### src/rtl/multicycle_control.sv
// Main control FSM for the multicycle MIPS datapath: sequences fetch/decode/
// execute/memory/writeback and drives every datapath enable, mux select and aluop.
module multicycle_control (
    input  logic       clk,
    input  logic       rst_n,
    input  logic [5:0] op,
    input  logic       zero,
    input  logic       mem_ready,
    output logic       pc_en,
    output logic       iord,
    output logic       mem_write,
    output logic       ir_write,
    output logic       reg_write,
    output logic       reg_dst,
    output logic       mem_to_reg,
    output logic       alu_src_a,
    output logic [1:0] alu_src_b,
    output logic [1:0] aluop,
    output logic [1:0] pc_src,
    output logic       illegal,
    output logic [3:0] state
);
    typedef enum logic [3:0] {
        FETCH   = 4'd0,  DECODE  = 4'd1,  MEMADR  = 4'd2,  MEMRD  = 4'd3,
        MEMWB   = 4'd4,  MEMWR   = 4'd5,  RTYPEEX = 4'd6,  RTYPEWB = 4'd7,
        BEQEX   = 4'd8,  ADDIEX  = 4'd9,  ADDIWB  = 4'd10, JEX    = 4'd11
    } state_t;

    localparam logic [5:0] OP_RTYPE = 6'b000000;
    localparam logic [5:0] OP_LW    = 6'b100011;
    localparam logic [5:0] OP_SW    = 6'b101011;
    localparam logic [5:0] OP_BEQ   = 6'b000100;
    localparam logic [5:0] OP_ADDI  = 6'b001000;
    localparam logic [5:0] OP_J     = 6'b000010;

    state_t state_q, state_d;
    logic   pc_write, branch;

    always_ff @(posedge clk) begin
        if (!rst_n) state_q <= FETCH;
        else        state_q <= state_d;
    end

    always_comb begin
        state_d    = FETCH;
        pc_write   = 1'b0;
        branch     = 1'b0;
        iord       = 1'b0;
        mem_write  = 1'b0;
        ir_write   = 1'b0;
        reg_write  = 1'b0;
        reg_dst    = 1'b0;
        mem_to_reg = 1'b0;
        alu_src_a  = 1'b0;
        alu_src_b  = 2'b00;
        aluop      = 2'b00;
        pc_src     = 2'b00;
        illegal    = 1'b0;

        case (state_q)
            FETCH: begin
                alu_src_b = 2'b01;
                ir_write  = mem_ready;
                pc_write  = mem_ready;
                state_d   = mem_ready ? DECODE : FETCH;
            end
            DECODE: begin
                // PC+imm<<2 is precomputed here so BEQEX can use ALU out
                alu_src_b = 2'b11;
                case (op)
                    OP_LW, OP_SW: state_d = MEMADR;
                    OP_RTYPE:     state_d = RTYPEEX;
                    OP_BEQ:       state_d = BEQEX;
                    OP_ADDI:      state_d = ADDIEX;
                    OP_J:         state_d = JEX;
                    default: begin
                        illegal = 1'b1;
                        state_d = FETCH;
                    end
                endcase
            end
            MEMADR, ADDIEX: begin
                alu_src_a = 1'b1;
                alu_src_b = 2'b10;
                if (state_q == ADDIEX) state_d = ADDIWB;
                else if (op == OP_SW)  state_d = MEMWR;
                else                   state_d = MEMRD;
            end
            MEMRD: begin
                iord    = 1'b1;
                state_d = mem_ready ? MEMWB : MEMRD;
            end
            MEMWR: begin
                iord      = 1'b1;
                mem_write = 1'b1;
                state_d   = mem_ready ? FETCH : MEMWR;
            end
            MEMWB: begin
                reg_write  = 1'b1;
                mem_to_reg = 1'b1;
            end
            RTYPEEX: begin
                alu_src_a = 1'b1;
                aluop     = 2'b10;
                state_d   = RTYPEWB;
            end
            RTYPEWB: begin
                reg_write = 1'b1;
                reg_dst   = 1'b1;
            end
            BEQEX: begin
                alu_src_a = 1'b1;
                aluop     = 2'b01;
                pc_src    = 2'b01;
                branch    = 1'b1;
            end
            ADDIWB:  reg_write = 1'b1;
            JEX: begin
                pc_src   = 2'b10;
                pc_write = 1'b1;
            end
            default: state_d = FETCH;
        endcase

        // Reset aborts in flight: suppress every strobe and select this cycle
        if (!rst_n) begin
            pc_write   = 1'b0;
            branch     = 1'b0;
            iord       = 1'b0;
            mem_write  = 1'b0;
            ir_write   = 1'b0;
            reg_write  = 1'b0;
            reg_dst    = 1'b0;
            mem_to_reg = 1'b0;
            alu_src_a  = 1'b0;
            alu_src_b  = 2'b00;
            aluop      = 2'b00;
            pc_src     = 2'b00;
            illegal    = 1'b0;
        end
    end

    assign pc_en = pc_write | (branch & zero);
    assign state = rst_n ? state_q : 4'd0;
endmodule

### config.mk
export PLATFORM = ihp-sg13g2
export DESIGN_NAME = multicycle_control
export DESIGN_NICKNAME = d
export VERILOG_FILES = /design/src/rtl/multicycle_control.sv
export SDC_FILE = /design/constraint.sdc
export NUM_CORES = 1
export LEC_CHECK = 0
export BUFFER_PORTS_ARGS = -buffer_cell sg13g2_buf_2
export CAP_MARGIN = 0
export CORE_AREA = 20 20 83 86
export DETAILED_ROUTE_END_ITERATION = 7
export DIE_AREA = 0 0 103 106
export PLACE_DENSITY = 0.55
export SYNTH_ARGS = -nofsm -noshare
export SYNTH_HDL_FRONTEND = slang
export SYNTH_SLANG_ARGS = --single-unit
### constraint.sdc
create_clock -name clk -period 1.25 [get_ports clk]
set_input_delay 0.125 -clock clk [delete_from_list [all_inputs] [get_ports clk]]
set_output_delay 0.125 -clock clk [all_outputs]
set_load 0.05 [all_outputs]
==> results of run 1 <==
## path summary, 6_finish.rpt
| check | endpoint | slack, ps |
|---|---|---|
| hold / removal | state_q[3] | 250 |
| setup / recovery | pc_en | 120 |
| setup reg to reg | state_q[1] | 210 |
| hold reg to reg | state_q[3] | 420 |
## Yosys cell counts (2+ instances only)
library cell,count
sg13g2_or2_1,4
sg13g2_dfrbpq_1,4
sg13g2_buf_4,2
sg13g2_nor2b_1,2
sg13g2_a21oi_1,11
sg13g2_xnor2_1,2
sg13g2_o21ai_1,7
sg13g2_and2_1,3
sg13g2_nor3_1,5
sg13g2_buf_8,2
sg13g2_nor4_1,2
sg13g2_buf_2,2
sg13g2_inv_1,4
sg13g2_nand2_1,5
sg13g2_nor2_1,14
sg13g2_nand3_1,4
sg13g2_nor3_2,2
sg13g2_nand2b_1,6
sg13g2_nand2b_2,3
sg13g2_mux2_1,3
## through the flow
| stage | util | cell area [sq um] |
|---|---|---|
| after floorplan | - | 1232 |
| after global placement | 0.3726 | 1406 |
| after detailed placement | 0.3726 | 1406 |
| after CTS | 0.3798 | 1433 |
| after global routing | 0.3798 | 1433 |
| final | 0.3798 | 1433 |
## power groups by stage
stage / combinational, W / sequential [W] / clock (W)
6_report: 0.000139 / 0.000187 / 0.0000763
5_1_grt: 0.000152 / 0.000188 / 0.0000881
4_1_cts: 0.000140 / 0.000187 / 0.0000786
3_5_place_dp: 0.000139 / 0.000189 / 0
3_3_place_gp: 0.000140 / 0.000189 / 0
2_1_floorplan: 0.000108 / 0.000184 / 0
## area by class of cell
| type | count | area [sq um] |
|---|---|---|
| Multi-Input combinational cell | 82 | 838.3 |
| Clock buffer | 3 | 27.22 |
| Timing Repair Buffer | 37 | 321.1 |
| Sequential cell | 4 | 196.0 |
| Inverter | 4 | 21.77 |
| Fill cell | 269 | 2341 |
| Tie cell | 4 | 29.03 |
## worst max-delay path: cells and delay by family, from the launching register on
kind	cells	cell delay [ps]
buffers and inverters	2	330
muxes	1	210
and+or+nand+nor	1	40
DFF	1	230
AOI/OAI and AO/OA	1	60
## layer usage
| layer | GRT usage | part of all wire |
|---|---|---|
| Metal2 | 0.1030 | 0.58 |
| Metal4 | 0 | 0.0028 |
| Metal5 | 0 | 0 |
| Metal3 | 0.05332 | 0.42 |
## logic make-up after synthesis
| group | count (synthesis) | share of synthesized area |
|---|---|---|
| flip-flops | 4 | 0.1634 |
| XOR/XNOR | 3 | 0.03631 |
| multiplexers | 3 | 0.04539 |
| AO/OA/AOI/OAI | 20 | 0.1573 |
| other | 1 | 0.006052 |
| AND/OR/NAND/NOR | 56 | 0.4508 |
| buffers and inverters | 12 | 0.1407 |
==> flow_results.xml, run 1 <==
<?xml version="1.0" encoding="UTF-8"?>
<metrics>
  <group name="placed_design">
    <metric name="port_buffers" unit="">28</metric>
    <metric name="placedCellCount" unit="">131</metric>
    <metric name="place_congestion" unit="">0.5129</metric>
    <metric name="dp_worst_setup_slack" unit="ps">209.1</metric>
    <metric name="post-dp-hpwl" unit="um">2416</metric>
  </group>
  <group name="critical_path">
    <metric name="critical_path.max_fanout" unit="">8</metric>
    <metric name="ff2ff_path_depth" unit="">4</metric>
    <metric name="timing.rr.start" unit="">state_q[1]</metric>
    <metric name="worst_path_max_delay_cell" unit="">sg13g2_dfrbpq_1</metric>
    <metric name="cp.required" unit="ps">1120</metric>
    <metric name="critPathCaptureType" unit="">output pin</metric>
    <metric name="arrival_time_worst_endpoint" unit="ps">1010</metric>
    <metric name="critPathMaxStageDelay" unit="ps">230</metric>
    <metric name="crit_start" unit="">state_q[3]</metric>
    <metric name="worstSetupStartpointType" unit="">flop</metric>
    <metric name="path_cells" unit="">buf_1 &gt; mux2_1 &gt; nand2_1 &gt; a21oi_1 &gt; buf_2</metric>
    <metric name="worstSetupPathType" unit="">reg -&gt; out</metric>
  </group>
  <group name="sta">
    <metric name="setup_viol" unit="">0</metric>
    <metric name="drv_fanout" unit="">0</metric>
    <metric name="final_slew_viol_count" unit="">0</metric>
    <metric name="finalWorstSetupSlack" unit="ps">116.6</metric>
    <metric name="clock-skew-final" unit="ps">0.4570</metric>
    <metric name="setup_tns" unit="ps">0</metric>
    <metric name="finalHoldViolations" unit="">0</metric>
    <metric name="worst_slew_pin_slew" unit="ps">160.7</metric>
    <metric name="rsz0062_at_grt" unit="">false</metric>
    <metric name="smallest_hold_slack" unit="ps">249.9</metric>
    <metric name="max_freq" unit="MHz">882.3</metric>
    <metric name="finalWorstPathRequiredPeriod" unit="ps">1133</metric>
    <metric name="post-route-period-util" unit="">0.9067</metric>
    <metric name="slew_headroom" unit="">0.9359</metric>
  </group>
  <group name="global_routing">
    <metric name="grt_pass1_wl" unit="um">4536</metric>
    <metric name="largest_net_degree_at_the_start_of_global_routing" unit="">9</metric>
    <metric name="gr-usage-all-layers" unit="">0.03718</metric>
    <metric name="first_global_vias" unit="">754</metric>
    <metric name="grt_antenna_before_repair" unit="">0</metric>
    <metric name="grt_remaining_overflow" unit="">0</metric>
  </group>
  <group name="logic_synthesis">
    <metric name="synth.lib_cells_used.distinct" unit="">32</metric>
    <metric name="flip_flop_cell_with_the_highest_count_after_synthesis" unit="">sg13g2_dfrbpq_1</metric>
    <metric name="synth_seq_area_share" unit="">0.1634</metric>
    <metric name="synth_warnings" unit="">1</metric>
    <metric name="synthTopCellsByArea" unit="">sg13g2_dfrbpq_1, sg13g2_nor2_1, sg13g2_a21oi_1</metric>
    <metric name="synth_cells" unit="">99</metric>
    <metric name="netlist.area_leader.share" unit="">0.1634</metric>
    <metric name="synth_area_per_inst" unit="sq um">12.11</metric>
    <metric name="synth.ff_latch_count" unit="">4</metric>
    <metric name="synth_top_cell_by_area" unit="">sg13g2_dfrbpq_1</metric>
    <metric name="post_synth_instance_area" unit="sq um">1199</metric>
  </group>
  <group name="cts">
    <metric name="clock-sinks" unit="">4</metric>
    <metric name="cts_tree" unit="">built</metric>
    <metric name="ctsLongestPathBuffers" unit="">2</metric>
    <metric name="postCtsSetupRepairBufs" unit="">0</metric>
    <metric name="cts_buffers" unit="">3</metric>
    <metric name="clk_pin_slew" unit="ps">30</metric>
    <metric name="cts.hold.buffers_added" unit="">0</metric>
    <metric name="cts_repair_resize_count" unit="">0</metric>
    <metric name="h-tree-depth" unit="">1</metric>
    <metric name="clk_root_buffer_cell" unit="">sg13g2_buf_2</metric>
    <metric name="clkLatencyLatePin" unit="ps">130</metric>
  </group>
  <group name="die">
    <metric name="die_w" unit="um">103</metric>
    <metric name="vert_die_dim" unit="um">106</metric>
    <metric name="tapCellCount" unit="">0</metric>
    <metric name="die-area" unit="sq um">10920</metric>
    <metric name="core_region_area" unit="sq um">3774</metric>
    <metric name="fp-row-count" unit="">16</metric>
    <metric name="pin_count" unit="">29</metric>
    <metric name="start_util" unit="">0.3178</metric>
  </group>
  <group name="pwr">
    <metric name="cell_internal_pwr" unit="W">0.0002786</metric>
    <metric name="power-per-cell-area" unit="nW/um^2">280.8</metric>
    <metric name="p_total" unit="W">0.0004025</metric>
    <metric name="leakagePower" unit="nW">147.8</metric>
    <metric name="p_comb_frac" unit="">0.345</metric>
    <metric name="clock_power_share" unit="">0.190</metric>
    <metric name="power.share.switching" unit="">0.3075</metric>
    <metric name="p_sw" unit="W">0.0001238</metric>
    <metric name="sequentialPowerShare" unit="">0.465</metric>
    <metric name="peakVddDrop" unit="mV">0.8516</metric>
  </group>
  <group name="run">
    <metric name="cap_viol_max_count" unit="">0</metric>
  </group>
  <group name="routing">
    <metric name="avgViaCountPerCell" unit="">5.381</metric>
    <metric name="routed-via-count" unit="">721</metric>
    <metric name="wire_per_inst" unit="um">20.99</metric>
    <metric name="antenna_left" unit="">0</metric>
    <metric name="wl_metal2" unit="um">1622</metric>
    <metric name="route.metal3.wl" unit="um">1183</metric>
    <metric name="metal4WireLength" unit="um">8</metric>
    <metric name="drt_pass_1_iters" unit="">4</metric>
    <metric name="routed_wirelength" unit="um">2813</metric>
    <metric name="drc" unit="">0</metric>
    <metric name="dr.first_iter.drc_count" unit="">32</metric>
  </group>
  <group name="cells_and_area">
    <metric name="syn2layout_area_growth" unit="%">19.52</metric>
    <metric name="most_common_library_cell_in_the_layout_ignoring_fill_and_taps" unit="">sg13g2_buf_2</metric>
    <metric name="antenna_cells_inserted" unit="">0</metric>
    <metric name="layout.cells.most_common_list" unit="">sg13g2_buf_2, sg13g2_nor2_1, sg13g2_a21oi_1</metric>
    <metric name="layout.nets" unit="">146</metric>
    <metric name="reg.largest.list" unit="">state_q x4</metric>
    <metric name="layout_cells_excl_fill" unit="">134</metric>
    <metric name="largest_register" unit="">state_q</metric>
    <metric name="drive_gt1_frac" unit="">0.2910</metric>
    <metric name="largest_register_ff_count" unit="">4</metric>
  </group>
  <group name="hold_path">
    <metric name="hold_depth" unit="">3</metric>
    <metric name="min-delay-start" unit="">op[4]</metric>
    <metric name="min-delay-path-class" unit="">in -&gt; reg</metric>
  </group>
  <group name="run_status">
    <metric name="outcome" unit="">finished, final reports clean</metric>
  </group>
</metrics>
Power figures use the tool's default switching activity.
==> inputs of run 2 (changes only) <==
RECOVER_POWER = 100   (was default)
==> flow_results.xml, run 2 (synthesis results as in run 1) <==
<?xml version="1.0" encoding="UTF-8"?>
<metrics>
  <group name="die">
    <metric name="die-area" unit="sq um">10920</metric>
    <metric name="tapCellCount" unit="">0</metric>
    <metric name="core_region_area" unit="sq um">3774</metric>
    <metric name="start_util" unit="">0.3178</metric>
    <metric name="die_w" unit="um">103</metric>
    <metric name="vert_die_dim" unit="um">106</metric>
    <metric name="fp-row-count" unit="">16</metric>
    <metric name="pin_count" unit="">29</metric>
  </group>
  <group name="sta">
    <metric name="drv_fanout" unit="">0</metric>
    <metric name="clock-skew-final" unit="ps">0.4353</metric>
    <metric name="finalWorstSetupSlack" unit="ps">115.1</metric>
    <metric name="setup_viol" unit="">0</metric>
    <metric name="final_slew_viol_count" unit="">0</metric>
    <metric name="smallest_hold_slack" unit="ps">250.7</metric>
    <metric name="worst_slew_pin_slew" unit="ps">227.0</metric>
    <metric name="max_freq" unit="MHz">881.2</metric>
    <metric name="rsz0062_at_grt" unit="">false</metric>
    <metric name="post-route-period-util" unit="">0.9079</metric>
    <metric name="finalWorstPathRequiredPeriod" unit="ps">1135</metric>
    <metric name="slew_headroom" unit="">0.9095</metric>
    <metric name="finalHoldViolations" unit="">0</metric>
  </group>
  <group name="cts">
    <metric name="cts_buffers" unit="">3</metric>
    <metric name="cts.hold.buffers_added" unit="">0</metric>
    <metric name="clk_root_buffer_cell" unit="">sg13g2_buf_2</metric>
    <metric name="cts_tree" unit="">built</metric>
    <metric name="clock-sinks" unit="">4</metric>
    <metric name="ctsLongestPathBuffers" unit="">2</metric>
    <metric name="clk_pin_slew" unit="ps">30</metric>
    <metric name="postCtsSetupRepairBufs" unit="">0</metric>
    <metric name="clkLatencyLatePin" unit="ps">130</metric>
    <metric name="cts_repair_resize_count" unit="">0</metric>
    <metric name="h-tree-depth" unit="">1</metric>
  </group>
  <group name="routing">
    <metric name="drt_pass_1_iters" unit="">4</metric>
    <metric name="drc" unit="">0</metric>
    <metric name="antenna_left" unit="">0</metric>
    <metric name="routed-via-count" unit="">726</metric>
    <metric name="wl_metal2" unit="um">1607</metric>
    <metric name="wire_per_inst" unit="um">20.92</metric>
    <metric name="dr.first_iter.drc_count" unit="">36</metric>
    <metric name="metal4WireLength" unit="um">10</metric>
    <metric name="routed_wirelength" unit="um">2803</metric>
    <metric name="avgViaCountPerCell" unit="">5.418</metric>
    <metric name="route.metal3.wl" unit="um">1185</metric>
  </group>
  <group name="global_routing">
    <metric name="first_global_vias" unit="">754</metric>
    <metric name="largest_net_degree_at_the_start_of_global_routing" unit="">9</metric>
    <metric name="grt_antenna_before_repair" unit="">0</metric>
    <metric name="grt_pass1_wl" unit="um">4536</metric>
    <metric name="gr-usage-all-layers" unit="">0.03718</metric>
    <metric name="grt_remaining_overflow" unit="">0</metric>
  </group>
  <group name="cells_and_area">
    <metric name="layout.filler_cells" unit="">280</metric>
    <metric name="drive_gt1_frac" unit="">0.1940</metric>
    <metric name="largest_register_ff_count" unit="">4</metric>
    <metric name="layout.cells.most_common_list" unit="">sg13g2_buf_2, sg13g2_buf_1, sg13g2_nor2_1</metric>
    <metric name="largest_register" unit="">state_q</metric>
    <metric name="antenna_cells_inserted" unit="">0</metric>
    <metric name="layout.nets" unit="">146</metric>
    <metric name="layout_cells_excl_fill" unit="">134</metric>
    <metric name="syn2layout_area_growth" unit="%">17.25</metric>
    <metric name="reg.largest.list" unit="">state_q x4</metric>
  </group>
  <group name="critical_path">
    <metric name="worstSetupStartpointType" unit="">flop</metric>
    <metric name="reg2reg_setup_slack" unit="ps">170</metric>
    <metric name="timing.rr.start" unit="">state_q[2]</metric>
    <metric name="worstSetupPathType" unit="">reg -&gt; out</metric>
    <metric name="crit_start" unit="">state_q[3]</metric>
    <metric name="crit_path_end" unit="">pc_en</metric>
    <metric name="critPathCaptureType" unit="">output pin</metric>
    <metric name="worst_r2r_endpoint" unit="">state_q[0]</metric>
    <metric name="critical_path.max_fanout" unit="">8</metric>
    <metric name="ff2ff_path_depth" unit="">6</metric>
    <metric name="arrival_time_worst_endpoint" unit="ps">1010</metric>
    <metric name="cp.required" unit="ps">1120</metric>
  </group>
  <group name="placed_design">
    <metric name="placedCellCount" unit="">131</metric>
    <metric name="post-dp-hpwl" unit="um">2416</metric>
    <metric name="dp_worst_setup_slack" unit="ps">209.1</metric>
    <metric name="place_congestion" unit="">0.5129</metric>
    <metric name="port_buffers" unit="">28</metric>
  </group>
  <group name="run">
    <metric name="cap_viol_max_count" unit="">0</metric>
  </group>
  <group name="hold_path">
    <metric name="min-delay-path-class" unit="">in -&gt; reg</metric>
  </group>
  <group name="run_status">
    <metric name="outcome" unit="">finished, final reports clean</metric>
  </group>
  <group name="pwr">
    <metric name="leakagePower" unit="nW">146.7</metric>
    <metric name="peakVddDrop" unit="mV">1.099</metric>
    <metric name="power-per-cell-area" unit="nW/um^2">284.5</metric>
    <metric name="p_total" unit="W">0.0004001</metric>
  </group>
</metrics>
-- run 2: cell types whose count changed in the layout (fill, tap and decap cells not counted) --
| cell | previous run | this run |
|---|---|---|
| sg13g2_buf_2 | 32 | 20 |
| sg13g2_nand2b_1 | 6 | 7 |
| sg13g2_nand2b_2 | 3 | 2 |
| sg13g2_buf_1 | 8 | 20 |
-- run 2: critical path, stage by stage (launching register included) --
cell and delay [ps]:
sg13g2_dfrbpq_1 230, sg13g2_buf_1 190, sg13g2_mux2_1 210, sg13g2_nand2_1 40, sg13g2_a21oi_1 60, sg13g2_buf_2 140
-- run 2: where the power goes --
group          switching (W)  internal, W
logic              0.0000877    0.0000489
registers         0.00000642     0.000181
clock network      0.0000295    0.0000467
-- run 2: stage by stage --
step	utilization	cell area (sq um)	setup TNS, ps
after floorplan	-	1232	-146.9
after global placement	0.3726	1406	0
after detailed placement	0.3726	1406	0
after CTS	0.3798	1433	0
after global routing	0.3726	1406	0
final	0.3726	1406	0
-- run 2: area by class of cell --
type | instances | area (sq um) | share of cell area
clock buffer | 3 | 27.22 | 0.01935
inverter | 4 | 21.77 | 0.01548
multi-input combinational | 82 | 832.8 | 0.5923
sequential | 4 | 196.0 | 0.1394
tie | 4 | 29.03 | 0.02065
timing repair buffer | 37 | 299.4 | 0.2129
-- run 2: worst min path at each step --
stage | depth (start not counted) | slack [ps] | endpoint | from
final | 3 | 250 | state_q[3] | op[4]
after global routing | 3 | 250 | state_q[3] | op[4]
after CTS | 3 | 250 | state_q[3] | op[4]
after detailed placement | 3 | 390 | state_q[2] | rst_n
after global placement | 3 | 380 | state_q[3] | op[4]
after floorplan | 2 | 240 | state_q[0] | rst_n
-- run 2: routing by layer --
metal	up-vias	share of wire	global-route usage
Metal5	-	0	0
Metal4	0	0.0036	0
Metal3	4	0.42	0.05332
Metal1	406	-	-
Metal2	316	0.57	0.1030
